<file path="src/rtl/cache_line_refill_ctrl.sv">
`default_nettype none
// ============================================================================
//  Module   : cache_line_refill_ctrl
//  Purpose  : Sequences a full 8-word cache-line replacement after a miss.
//             A dirty victim is first written back as 8 beats (words 0..7).
//             The new line is then fetched as 8 beats over a req/ack
//             handshake. Each fetched word is written into the line through
//             a one-hot word enable, and the tag is updated last.
//  Option   : CRITICAL_WORD_FIRST_EN
//               defined   - fill starts at the missed word and wraps 7->0;
//                           stall_release pulses when that word is written.
//               undefined - fill starts at word 0; stall_release pulses
//                           together with done.
//  Ports    : clk, rst_n (sync, active low)
//             miss_req/miss_addr/victim_dirty/victim_addr : miss request
//             busy, done, stall_release                   : status to cache
//             mem_req/mem_we/mem_addr/mem_wdata/
//             mem_ack/mem_rdata                           : memory beats
//             line_rd_word/line_rdata                     : victim word read
//             line_we/word_enable/line_wdata/tag_we       : line/tag update
//  Revision : 1.0  initial release
// ============================================================================
module cache_line_refill_ctrl #(
    parameter int ADDR_W = 32,
    parameter int DATA_W = 32
) (
    input  logic              clk,
    input  logic              rst_n,
    input  logic              miss_req,
    input  logic [ADDR_W-1:0] miss_addr,
    input  logic              victim_dirty,
    input  logic [ADDR_W-1:0] victim_addr,
    output logic              busy,
    output logic              done,
    output logic              stall_release,
    output logic              mem_req,
    output logic              mem_we,
    output logic [ADDR_W-1:0] mem_addr,
    output logic [DATA_W-1:0] mem_wdata,
    input  logic              mem_ack,
    input  logic [DATA_W-1:0] mem_rdata,
    output logic [2:0]        line_rd_word,
    input  logic [DATA_W-1:0] line_rdata,
    output logic              line_we,
    output logic [7:0]        word_enable,
    output logic [DATA_W-1:0] line_wdata,
    output logic              tag_we
);

    localparam logic [2:0] c_LAST_BEAT = 3'd7;

    typedef enum logic [2:0] {
        S_IDLE    = 3'd0,
        S_WB      = 3'd1,
        S_WB_GAP  = 3'd2,
        S_FILL    = 3'd3,
        S_FILL_WR = 3'd4,
        S_DONE    = 3'd5
    } state_t;

    state_t            r_state;
    state_t            w_state_next;
    logic [2:0]        r_k;
    logic [2:0]        w_k_next;
    logic [ADDR_W-6:0] r_miss_line;
    logic [ADDR_W-6:0] r_victim_line;
    logic [DATA_W-1:0] r_fill_data;
    logic [2:0]        r_fill_w;
    logic              w_latch;
    logic              w_capture;
    logic [2:0]        w_start;
    logic [2:0]        w_word;
    logic              w_unused;

`ifdef CRITICAL_WORD_FIRST_EN
    logic [2:0]        r_crit_word;
    assign w_start = r_crit_word;
`else
    assign w_start = 3'd0;
`endif

    // Fill word index wraps naturally in 3 bits.
    assign w_word = w_start + r_k;

    // Byte offset bits of the request addresses are only partly consumed.
    assign w_unused = &{1'b0, miss_addr[4:0], victim_addr[4:0]};

    always_ff @(posedge clk) begin
        if (!rst_n) begin
            r_state       <= S_IDLE;
            r_k           <= 3'd0;
            r_miss_line   <= '0;
            r_victim_line <= '0;
            r_fill_data   <= '0;
            r_fill_w      <= 3'd0;
`ifdef CRITICAL_WORD_FIRST_EN
            r_crit_word   <= 3'd0;
`endif
        end else begin
            r_state <= w_state_next;
            r_k     <= w_k_next;
            if (w_latch) begin
                r_miss_line   <= miss_addr[ADDR_W-1:5];
                r_victim_line <= victim_addr[ADDR_W-1:5];
`ifdef CRITICAL_WORD_FIRST_EN
                r_crit_word   <= miss_addr[4:2];
`endif
            end
            if (w_capture) begin
                r_fill_data <= mem_rdata;
                r_fill_w    <= w_word;
            end
        end
    end

    always_comb begin
        w_state_next  = r_state;
        w_k_next      = r_k;
        w_latch       = 1'b0;
        w_capture     = 1'b0;
        busy          = (r_state != S_IDLE);
        done          = 1'b0;
        stall_release = 1'b0;
        mem_req       = 1'b0;
        mem_we        = 1'b0;
        mem_addr      = '0;
        mem_wdata     = '0;
        line_rd_word  = 3'd0;
        line_we       = 1'b0;
        word_enable   = 8'd0;
        line_wdata    = '0;
        tag_we        = 1'b0;

        case (r_state)
            S_IDLE: begin
                if (miss_req) begin
                    w_latch      = 1'b1;
                    w_k_next     = 3'd0;
                    w_state_next = victim_dirty ? S_WB : S_FILL;
                end
            end
            S_WB: begin
                // Victim words always go out in order 0..7.
                mem_req      = 1'b1;
                mem_we       = 1'b1;
                line_rd_word = r_k;
                mem_addr     = {r_victim_line, r_k, 2'b00};
                mem_wdata    = line_rdata;
                if (mem_ack) begin
                    w_state_next = S_WB_GAP;
                end
            end
            S_WB_GAP: begin
                if (r_k == c_LAST_BEAT) begin
                    w_k_next     = 3'd0;
                    w_state_next = S_FILL;
                end else begin
                    w_k_next     = r_k + 3'd1;
                    w_state_next = S_WB;
                end
            end
            S_FILL: begin
                mem_req  = 1'b1;
                mem_addr = {r_miss_line, w_word, 2'b00};
                if (mem_ack) begin
                    w_capture    = 1'b1;
                    w_state_next = S_FILL_WR;
                end
            end
            S_FILL_WR: begin
                line_we     = 1'b1;
                word_enable = 8'd1 << r_fill_w;
                line_wdata  = r_fill_data;
`ifdef CRITICAL_WORD_FIRST_EN
                stall_release = (r_fill_w == r_crit_word);
`endif
                if (r_k == c_LAST_BEAT) begin
                    w_state_next = S_DONE;
                end else begin
                    w_k_next     = r_k + 3'd1;
                    w_state_next = S_FILL;
                end
            end
            S_DONE: begin
                tag_we = 1'b1;
                done   = 1'b1;
`ifndef CRITICAL_WORD_FIRST_EN
                stall_release = 1'b1;
`endif
                w_state_next = S_IDLE;
            end
            default: begin
                w_state_next = S_IDLE;
            end
        endcase
    end

endmodule
`default_nettype wire

</file>
<file path="config.mk">
export PLATFORM = ihp-sg13g2
export DESIGN_NAME = cache_line_refill_ctrl
export DESIGN_NICKNAME = d
export VERILOG_FILES = /design/src/rtl/cache_line_refill_ctrl.sv
export SDC_FILE = /design/constraint.sdc
export NUM_CORES = 1
export LEC_CHECK = 0
export ABC_AREA = 1
export BUFFER_PORTS_ARGS = -buffer_cell sg13g2_buf_2
export CAP_MARGIN = 0
export CORE_ASPECT_RATIO = 0.5
export CORE_MARGIN = 22
export CORE_UTILIZATION = 50
export CTS_CLUSTER_DIAMETER = 40
export DETAILED_ROUTE_END_ITERATION = 7
export PLACE_DENSITY = 0.85
export SYNTH_ARGS = -nofsm -noshare
export SYNTH_HDL_FRONTEND = slang
export SYNTH_SLANG_ARGS = --single-unit
</file>
<file path="constraint.sdc">
create_clock -name clk -period 1.7 [get_ports clk]
set_input_delay 0.17 -clock clk [delete_from_list [all_inputs] [get_ports clk]]
set_output_delay 0.17 -clock clk [all_outputs]
set_load 0.01 [all_outputs]
</file>
# ---- Word-level counts from Yosys, hierarchy flattened
# Index checks and enable logic that the tools add are counted.
# Widths: inputs -> output; s select.
dict set report op_classes {
  add_sub_neg 1
  shift 1
  eq_ne 10
  n_reduce_logical 6
  n_mux 24
}
# cell n
set ops {}
lappend ops {{$mux 32} 2}
lappend ops {{$pmux 32 s2} 1}
lappend ops {{$mux 3} 8}
lappend ops {{$pmux 3 s5} 1}
lappend ops {{$eq 3x3->1 const B} 3}
lappend ops {{$pmux 3 s3} 1}
lappend ops {{$mux 1} 8}
lappend ops {{$mux 8} 1}
lappend ops {{$ne 2x2->1 const B} 4}
lappend ops {{$shl 1x3->8 const A} 1}
lappend ops {{$eq 3x2->1 const B} 2}
lappend ops {{$reduce_and 3->1} 2}
lappend ops {{$reduce_bool 3->1} 2}
lappend ops {{$mux 2} 2}
lappend ops {{$add 3x1->3 const B} 1}
lappend ops {{$eq 3x1->1 const B} 1}
lappend ops {{$logic_not 3->1} 1}
lappend ops {{$reduce_or 2->1} 1}
dict set report word_totals {
  ff_bits 95
  elab_cells 48
  output_inout_bits 114
}

# ---- Longest topological paths before layout
# Gate-level depths: netlist (run 1).
dict set report depth {
  depth_word 3
  ltp_mapped 9
  ltp_nobuf 7
}

# ---- Least setup slack after synthesis (run 1)
# No wires, ideal clock.
dict set report synth_timing {
  path_kind {reg2out}
  startpoint {register r_state[0]}
  endpoint {output mem_addr[10]}
  arrival_time_ps 820
  stages_incl_launch_ff 9
  path_slack_ps 710
  path_cell_list {dfrbpq_1 > inv_2 > nor2_2 > inv_2 > nor2_2 > buf_2 > buf_4 > nand2_1 > o21ai_1}
}
dict set report synth_between {
  elab_chain_cells 2
}
# item line_no
set synth_lines {}
lappend synth_lines {{start, declared} 61} ;# state_t r_state;
lappend synth_lines {{start signal, assigned} 100} ;# r_state <= w_state_next;
lappend synth_lines {{$eq 3x2->1 / $eq 3x1->1 (equally long branches)} 134} ;# case (r_state)
lappend synth_lines {{$pmux 32 s2 (*)} 134}
lappend synth_lines {{end, declared} 38} ;# output logic [ADDR_W-1:0] mem_addr,
# Mark *: on every way between the ends. The rest lies on a longest branch, timed or not.

# ---- Worst setup path in the final report (run 1)
dict set report layout_timing {
  startpoint {register r_state[0]}
  endpoint {output mem_addr[8]}
}
# Same word-level chain as after synthesis.

==> metrics.txt, run 1 <==
status=finished with violations; failing checks=fanout limit; worst hold stages=3; Metal2 wire length=roughly 14,000 um; average vias per placed instance=approximately 5.1; r2r endpoint=r_fill_data[8]; drt drc=0; vias in the first global route=around 4,800; Least-Margin Pin Slew=0.433 ns; Tmin final=1.56 ns; root buf cell=buf_8; area grow syn2layout=41.9%; Hold Crit Endpoint=r_miss_line[7]; Detailed Route WL=22,800 um; Seq/Total Area, Yosys=0.531; Die ar.=between 30,000 and 40,000 um^2; critical path capture point type=output pin; clock skew=0.00485 ns; largest area contributor in the netlist=dfrbpq_1; routability-driven placement congestion ratio=0.569; Clk pin slew, worst setup/hold paths=0.03 ns; Tap Cells=0; Die W=~230 um; antenna-violating nets left=0; final slew viol count=0; Clock Path Buffers=2; utilization after layout=0.733; Max-Cap Viols=0; CP Launch Type=flip-flop; post-synthesis cell area=8770 um^2; gr ovfl total=0; H-tree depth=4; setup TNS=0 ns; most instantiated cells after synthesis=o21ai_1 (118), a21oi_1 (96), inv_1 (96); top_reg_cell synth=dfrbpq_1; vias after detailed routing=4,959; Num Clock Sinks=between 90 and 100; most frequent cell after synthesis=o21ai_1; Finish-stage setup viols=0; ant diodes=0; Syn Inst Count=600; Syn Area/Cell=14.6 um^2; initial antenna violation count=0; Worst EP required=1.53 ns; CP arrival=~1.4 ns; design area=12,400 um^2; VDD IR max=~17,000 uV; WL/cell=approximately 24 um; unrepaired setup endpoints after global routing=no; R2R Setup Slk=around 0.26 ns; Buffers on Ports=234; clock latency on the worst-skew pair=0.29 ns; synth top area cells=dfrbpq_1 (53%), o21ai_1 (12%), a21oi_1 (9.9%); DR WL Metal3=between 7000 and 8000 um; Slew headroom=0.828; share of cells above drive strength 1=0.282; row cnt=24; HP Class=in -> reg; Max Fclk=roughly 640 MHz; GRT Total Usage=0.0914; Reg-to-Reg Start=r_state[0]; CORE AREA=about 17,000 um^2; CTS tree=done; first-pass GRT wire length=33,700 um; Fillers=824; post-place setup slack=0.290 ns; crit path kind=reg -> out; largest net degree at the start of global routing=17; NumNets Final=1,104; synth warn=1; Starting DRT DRC Count=353; CTS Hold Buffers Added=0; Yosys reg bits=95; leakage=approximately 360 nW; P per Cell Area=506 nW/um^2; DIE HEIGHT=138 um; Max FO, Critical Path=8; Cell Area, Placed=approximately 12,000 um^2; max layer used=Metal4; DRT Pass-1 Iters=4; crit share post-route=0.919; pins over their fanout limit=1; count of final hold-check violations=0; final worst slack=about 0.14 ns; total power draw=6.30 mW; Initial Utilization=0.516; Metal4 WL=742 um; TritonCTS buffer count=17; path depth of the worst reg2reg path=11; hold_sp=miss_addr[12]; I/O pin cnt=~250; Distinct cells, synth=20; top-area cell type share of the netlist area=0.531; post-DP HPWL=between 15,000 and 20,000 um
-- layout make-up --
cell class / count / area (um^2) / share of cell area
sequential: 95 / 4650 / 0.374
timing repair buffer: 307 / 2710 / 0.217
inverter: 100 / 552 / 0.0443
multi-input combinational: 353 / 3080 / 0.247
tie: 97 / 704 / 0.0566
clock inverter: 1 / 5.44 / 0.000437
clock buffer: 17 / 749 / 0.0602
-- report_power, final --
part	total (mW)	internal (mW)	switching, mW
Combinational	0.830	0.335	0.494
Clock	2.07	1.41	0.665
Sequential	3.39	3.33	0.0623
Total	6.30	5.07	1.22
-- through the flow --
| stage | hold slack [ns] | std cells |
|---|---|---|
| floorplan | 0.266 | 695 |
| detailed placement | 0.278 | 948 |
| CTS | 0.0655 | 966 |
| finish | 0.0834 | 970 |
| global route | 0.0740 | 970 |
| global placement | 0.275 | 948 |
-- cell usage in the layout (no fill, tap or decap), drive strengths merged --
master  count
tielo       2
inv       101
tiehi      95
xnor2       1
a21oi      96
nor3       12
dfrbpq     95
nor2       42
nand3       5
buf       324
nand2      44
o21ai     118
nand2b      1
xor2        1
nor2b      33
-- per-layer routing --
layer / up-vias / global-route usage
Metal4: 0 / 0.000965
Metal1: 2628 / -
Metal5: - / 0
Metal2: 2221 / 0.270
Metal3: 110 / 0.114
-- critical path, stage by stage, from the launching register on --
cell and delay, ns:
dfrbpq_1 0.23, inv_2 0.06, nor2_2 0.10, inv_2 0.07, nor2_2 0.14, buf_1 0.22
nand2_1 0.12, o21ai_1 0.06, buf_2 0.11
-- worst max-delay path by stage --
stage               depth (start not counted)       start  slack (ns)        endpoint
floorplan                                   8  r_state[0]        0.71    mem_addr[10]
global placement                            6  r_state[1]        0.35  r_miss_line[4]
detailed placement                         10  r_state[0]        0.29  r_fill_data[8]
CTS                                         9  r_state[0]        0.07    mem_addr[19]
global route                                8  r_state[0]        0.03   mem_wdata[30]
finish                                      8  r_state[0]        0.14     mem_addr[8]
-- flip-flops by register name, summed over array words and instances (netlist names) --
| signal | count |
|---|---|
| r_fill_data | 32 |
| r_k | 3 |
| r_miss_line | 27 |
| r_fill_w | 3 |
| r_state | 3 |
| r_victim_line | 27 |
-- kinds of logic (layout without fill, tap and decap cells) --
group / count (synthesis) / count (layout) / share of synthesized area
compound gates: 214 / 214 / 0.221
xor+xnor: 2 / 2 / 0.00331
buf+inv: 150 / 425 / 0.117
flops: 95 / 95 / 0.531
other cells: 2 / 97 / 0.00165
simple gates: 137 / 137 / 0.126
-- repair_timing --
| item | CTS | global route |
|---|---|---|
| pin swaps | 0 | 1 |
| setup endpoints to repair | 1 | 14 |
| gates cloned | 0 | 0 |
| gates resized for setup | 1 | 2 |
| setup buffers | 0 | 4 |
(Power assumes the default switching activity.)
==> inputs of run 2 (changes only) <==
--- a/config.mk
+++ b/config.mk
@@ -8,7 +8,7 @@
 export ABC_AREA = 1
 export BUFFER_PORTS_ARGS = -buffer_cell sg13g2_buf_2
 export CAP_MARGIN = 0
-export CORE_ASPECT_RATIO = 0.5
+export CORE_ASPECT_RATIO = 1.4
 export CORE_MARGIN = 22
 export CORE_UTILIZATION = 50
 export CTS_CLUSTER_DIAMETER = 40
==> metrics.txt, run 2 (synthesized netlist as in run 1, its figures left out) <==
post-place setup slack=0.324 ns (was 0.290 ns); largest registers=r_fill_data (32), r_miss_line (27), r_victim_line (27) (unchanged); Die W=156 um (was 231 um); first-pass GRT wire length=32,600 um (was 33,700 um); ant diodes=0 (unchanged); status=finished with violations (unchanged); CTS Hold Buffers Added=0 (unchanged); drt drc=0 (unchanged); initial antenna violation count=0 (unchanged); Placed Cells=949 (was 948); worst setup path startpoint=r_state[0] (unchanged); Clock Path Buffers=2 (unchanged); Initial Utilization=0.506 (was 0.516); gr ovfl total=0 (unchanged); Reg-to-Reg Start=r_state[0] (unchanged); Starting DRT DRC Count=234 (was 353); CTS tree=done (unchanged); CORE AREA=17,300 um^2 (was 17,000 um^2); Slew headroom=0.855 (was 0.828); Num Clock Sinks=95 (unchanged); setup TNS=0 ns (unchanged); pins over their fanout limit=1 (unchanged); root buf cell=buf_8 (unchanged); Max-Cap Viols=0 (unchanged); P per Cell Area=504 nW/um^2 (was 506 nW/um^2); Detailed Route WL=22,300 um (was 22,800 um); Finish-stage setup viols=0 (unchanged); Max Fclk=635 MHz (was 640 MHz); post-route insts no fill=970 (unchanged); VDD IR max=13,900 uV (was 16,700 uV); routability-driven placement congestion ratio=0.597 (was 0.569); Tap Cells=0 (unchanged); failing checks=fanout limit (unchanged); max reg flops=32 (unchanged); crit path kind=reg -> out (unchanged); hold_sp=mem_rdata[12] (was miss_addr[12]); share of cells above drive strength 1=0.280 (was 0.282); hold_ws=0.0784 ns (was 0.0834 ns); GRT Total Usage=0.0952 (was 0.0914); Clk pin slew, worst setup/hold paths=0.03 ns (about the same); HP Class=in -> reg (unchanged); CP Launch Type=flip-flop (unchanged); antenna-violating nets left=0 (unchanged); crit share post-route=0.927 (was 0.919); Max FO, Critical Path=8 (unchanged); I/O pin cnt=247 (unchanged); area grow syn2layout=41.8% (was 41.9%); DIE HEIGHT=201 um (was 138 um); WL/cell=23.0 um (was 23.5 um); vias in the first global route=4,673 (was 4,794); H-tree depth=4 (unchanged); Critical Path Most Common Cell=buf_2; CP arrival=1.41 ns (was 1.39 ns); Fillers=850 (was 824); largest net degree at the start of global routing=17 (unchanged); Worst path slowest cell=dfrbpq_1 (unchanged); final worst slack=0.124 ns (was 0.137 ns); critical path capture point type=output pin (unchanged); row cnt=41 (was 24); largest reg by FF count=r_fill_data (unchanged); most frequent cells in the layout=buf_2 (243), o21ai_1 (118), inv_1 (97) (unchanged); count of final hold-check violations=0 (unchanged); post-DP HPWL=18,400 um (was 18,900 um); NumNets Final=1,104 (unchanged); Least-Margin Pin Slew=0.364 ns (was 0.433 ns); vias after detailed routing=4,777 (was 4,959); average vias per placed instance=4.92 (was 5.11); Die ar.=31,300 um^2 (was 31,800 um^2); DRT Pass-1 Iters=4 (unchanged); critical-path cell list=inv_2, nor2_2, inv_2, nor2_2, buf_2, buf_2, nand2_1, o21ai_1, buf_2 (was inv_2, nor2_2, inv_2, nor2_2, buf_1, nand2_1, o21ai_1, buf_2); Buffers on Ports=234 (unchanged); clock skew=0.00578 ns (was 0.00485 ns); Worst EP required=1.53 ns (about the same); final slew viol count=0 (unchanged); slowest stage delay, CP=0.23 ns (about the same); commonest non-fill, non-tap cell in the layout=buf_2 (unchanged); TritonCTS buffer count=17 (unchanged); clock latency on the worst-skew pair=0.30 ns (was 0.29 ns); Tmin final=1.58 ns (was 1.56 ns); leakage=387 nW (was 365 nW)
## run 2: changes by cell type in the layout (fill, tap and decap cells not counted)
cell	change
buf_4	-2
buf_1	+2
## run 2: layer usage
layer	vias up	track usage	wire length, um	share of wire
Metal2	2077	0.255	12500	0.56
Metal4	0	0.00119	385	0.017
Metal5	-	0	0	0
Metal1	2633	-	-	-
Metal3	67	0.140	9390	0.42
## run 2: worst paths after layout
check / end / slack, ns / depth (start not counted)
setup / recovery: mem_addr[12] / 0.12 / 9
hold / removal: r_fill_data[12] / 0.08 / 3
setup reg to reg: r_fill_data[31] / 0.31 / 9
hold reg to reg: r_miss_line[2] / 0.29 / 2
## run 2: per-stage QoR
step	util	power [mW]	area [um^2]
after floorplan	-	3.88	9460
after global placement	0.672	4.19	11700
after detailed placement	0.672	4.22	11700
after CTS	0.716	6.30	12400
after global routing	0.717	6.48	12400
final	0.717	6.27	12400
## run 2: cell type report
cell class                      count  area, um^2  area share
Clock buffer                       17         749      0.0603
Inverter                          100         552      0.0444
Sequential cell                    95        4650       0.374
Clock inverter                      1        5.44    0.000438
Tie cell                           97         704      0.0566
Timing Repair Buffer              307        2690       0.216
Multi-Input combinational cell    353        3080       0.248
## run 2: what timing repair did
| item | CTS | global route |
|---|---|---|
| resized for setup | 0 | 3 |
| setup buffers | 0 | 3 |
| setup endpoints to repair | 0 | 32 |
## run 2: power breakdown
part	internal (mW)	switching (mW)
logic	0.327	0.490
registers	3.33	0.0609
clock network	1.41	0.651
total	5.07	1.20
## run 2: worst max-delay path, delay by kind of cell (launching register included)
family          cells  cell delay, ns
simple gates        3            0.28
compound gates      1            0.06
buf+inv             5            0.53
flops               1            0.23
==> inputs of run 3 (changes only) <==
--- a/config.mk
+++ b/config.mk
@@ -9,11 +9,11 @@
 export BUFFER_PORTS_ARGS = -buffer_cell sg13g2_buf_2
 export CAP_MARGIN = 0
 export CORE_ASPECT_RATIO = 1.4
-export CORE_MARGIN = 22
-export CORE_UTILIZATION = 50
+export CORE_MARGIN = 30
+export CORE_UTILIZATION = 49
 export CTS_CLUSTER_DIAMETER = 40
 export DETAILED_ROUTE_END_ITERATION = 7
-export PLACE_DENSITY = 0.85
+export PLACE_DENSITY = 0.84
 export SYNTH_ARGS = -nofsm -noshare
 export SYNTH_HDL_FRONTEND = slang
 export SYNTH_SLANG_ARGS = --single-unit
==> constraint.sdc (replaced) <==
create_clock -name clk -period 1.8 [get_ports clk]
set_input_delay 0.18 -clock clk [delete_from_list [all_inputs] [get_ports clk]]
set_output_delay 0.18 -clock clk [all_outputs]
set_load 0.01 [all_outputs]
==> metrics.txt, run 3 (synthesized netlist as in run 1, its figures left out) <==
status=finished with violations (unchanged); failing checks=fanout limit (unchanged); drt drc=0 (unchanged); routability-driven placement congestion ratio=0.610 (was 0.597); clock skew=0.00375 ns (was 0.00578 ns); Initial Utilization=0.502 (was 0.506); CTS Hold Buffers Added=0 (unchanged); largest registers=r_fill_data (32), r_miss_line (27), r_victim_line (27) (unchanged); initial antenna violation count=0 (unchanged); Worst EP required=1.62 ns (was 1.53 ns); hold_ws=0.0895 ns (was 0.0784 ns); Reg-to-Reg Start=r_state[0] (unchanged); gr ovfl total=0 (unchanged); vias after detailed routing=4,765 (was 4,777); total stage count of the critical path=8 (was 9); ant diodes=0 (unchanged); R2R Setup Slk=0.46 ns (was 0.31 ns); post-CTS setup buffers=0 (unchanged); max reg flops=32 (unchanged); worst hold stages=3 (unchanged); CORE AREA=17,500 um^2 (was 17,300 um^2); commonest non-fill, non-tap cell in the layout=buf_2 (unchanged); Buffers on Ports=234 (unchanged); Cell Area, Placed=11,600 um^2 (was 11,700 um^2); crit-path leading delay family=buffers and inverters (unchanged); CP bufs+invs=5 (unchanged); vias in the first global route=4,725 (was 4,673); row cnt=41 (unchanged); antenna-violating nets left=0 (unchanged); TritonCTS buffer count=17 (unchanged); crit share post-route=0.919; Starting DRT DRC Count=201 (was 234); I/O pin cnt=247 (unchanged); crit path kind=reg -> out (unchanged); CTS tree=done (unchanged); largest net degree at the start of global routing=17 (unchanged); setup TNS=0 ns (unchanged); largest reg by FF count=r_fill_data (unchanged); final slew viol count=0 (unchanged); WL/cell=25.1 um (was 23.0 um); Finish-stage setup viols=0 (unchanged); Die ar.=37,800 um^2 (was 31,300 um^2); clock latency on the worst-skew pair=0.30 ns (about the same); first-pass GRT wire length=34,700 um (was 32,600 um); hold_sp=victim_addr[29] (was mem_rdata[12]); pins over their fanout limit=1 (unchanged); Max FO, Critical Path=8 (unchanged); unrepaired setup endpoints after global routing=no; total power draw=5.92 mW (was 6.27 mW); CP arrival=1.47 ns (was 1.41 ns); critical-path cell list=inv_2, nor2_2, nand2_1, buf_1, buf_1, buf_1, nor2b_1, buf_2 (was inv_2, nor2_2, inv_2, nor2_2, buf_2, buf_2, nand2_1, o21ai_1, buf_2); DIE HEIGHT=218 um (was 201 um); CTS resizes=0 (unchanged); Num Clock Sinks=95 (unchanged); r2r endpoint=r_fill_data[25] (was r_fill_data[31]); Max Fclk=605 MHz; design area=12,400 um^2 (about the same); root buf cell=buf_8 (unchanged); Hold Crit Endpoint=r_victim_line[24] (was r_fill_data[12]); Least-Margin Pin Slew=0.403 ns (was 0.364 ns); P per Cell Area=478 nW/um^2 (was 504 nW/um^2); Fillers=884 (was 850); H-tree depth=4 (unchanged); Detailed Route WL=24,100 um (was 22,300 um); Tap Cells=0 (unchanged); DRT Pass-1 Iters=4 (unchanged); average vias per placed instance=4.95 (was 4.92); count of final hold-check violations=0 (unchanged); critical path capture point type=output pin (unchanged); Critical Path Most Common Cell=buf_1 (was buf_2); Max-Cap Viols=0 (unchanged); Die W=173 um (was 156 um); slowest stage delay, CP=0.23 ns (about the same); leakage=391 nW (was 387 nW); CP Launch Type=flip-flop (unchanged); Slew headroom=0.839 (was 0.855); most frequent cells in the layout=buf_2 (239), o21ai_1 (118), inv_1 (97) (was buf_2 (243), o21ai_1 (118), inv_1 (97)); NumNets Final=1,096 (was 1,104); utilization after layout=0.709 (was 0.717); Clock Path Buffers=2 (unchanged); HP Class=in -> reg (unchanged); path depth of the worst reg2reg path=9 (unchanged); VDD IR max=5760 uV (was 13,900 uV); Worst path slowest cell=dfrbpq_1 (unchanged); post-DP HPWL=20,600 um (was 18,400 um); area grow syn2layout=41.2% (was 41.8%); Clk pin slew, worst setup/hold paths=0.03 ns (about the same); share of cells above drive strength 1=0.281 (was 0.280); Tmin final=between 1.5 and 2 ns; GRT Total Usage=0.0837 (was 0.0952)
## run 3: worst register-to-register path: stages (launching register included)
cell,delay (ns)
dfrbpq_1,0.23
inv_2,0.06
nor2_2,0.09
inv_2,0.06
nor2_2,0.07
nand2_1,0.23
buf_2,0.18
buf_1,0.14
o21ai_1,0.11
a21oi_1,0.05
## run 3: layer usage
metal	wire [um]	GRT usage
Metal5	0	0
Metal4	188	0
Metal3	10600	0.131
Metal2	13300	0.213
## run 3: worst max-delay path by stage
stage	slack, ns	to	from
after detailed placement	0.45	mem_wdata[23]	r_state[0]
after floorplan	0.80	mem_addr[10]	r_state[0]
after CTS	0.13	mem_wdata[23]	r_state[0]
after global routing	0.01	mem_addr[6]	r_state[0]
after global placement	0.46	r_fill_data[2]	r_state[0]
final	0.15	mem_wdata[23]	r_state[0]
## run 3: cell type report
type / count / area (um^2) / area share
Sequential cell: 95 / 4650 / 0.376
Multi-Input combinational cell: 353 / 3080 / 0.248
Inverter: 100 / 552 / 0.0445
Tie cell: 97 / 704 / 0.0568
Clock buffer: 17 / 749 / 0.0605
Clock inverter: 1 / 5.44 / 0.000439
Timing Repair Buffer: 299 / 2650 / 0.214
## run 3: power by group
part	switching (mW)	internal [mW]
registers	0.0572	3.15
clock network	0.619	1.33
logic	0.465	0.307
## run 3: stage by stage
step	instances	setup WS [ns]
after floorplan	695	0.800
after global placement	944	0.457
after detailed placement	944	0.449
after CTS	962	0.128
after global routing	962	0.0108
final	962	0.146
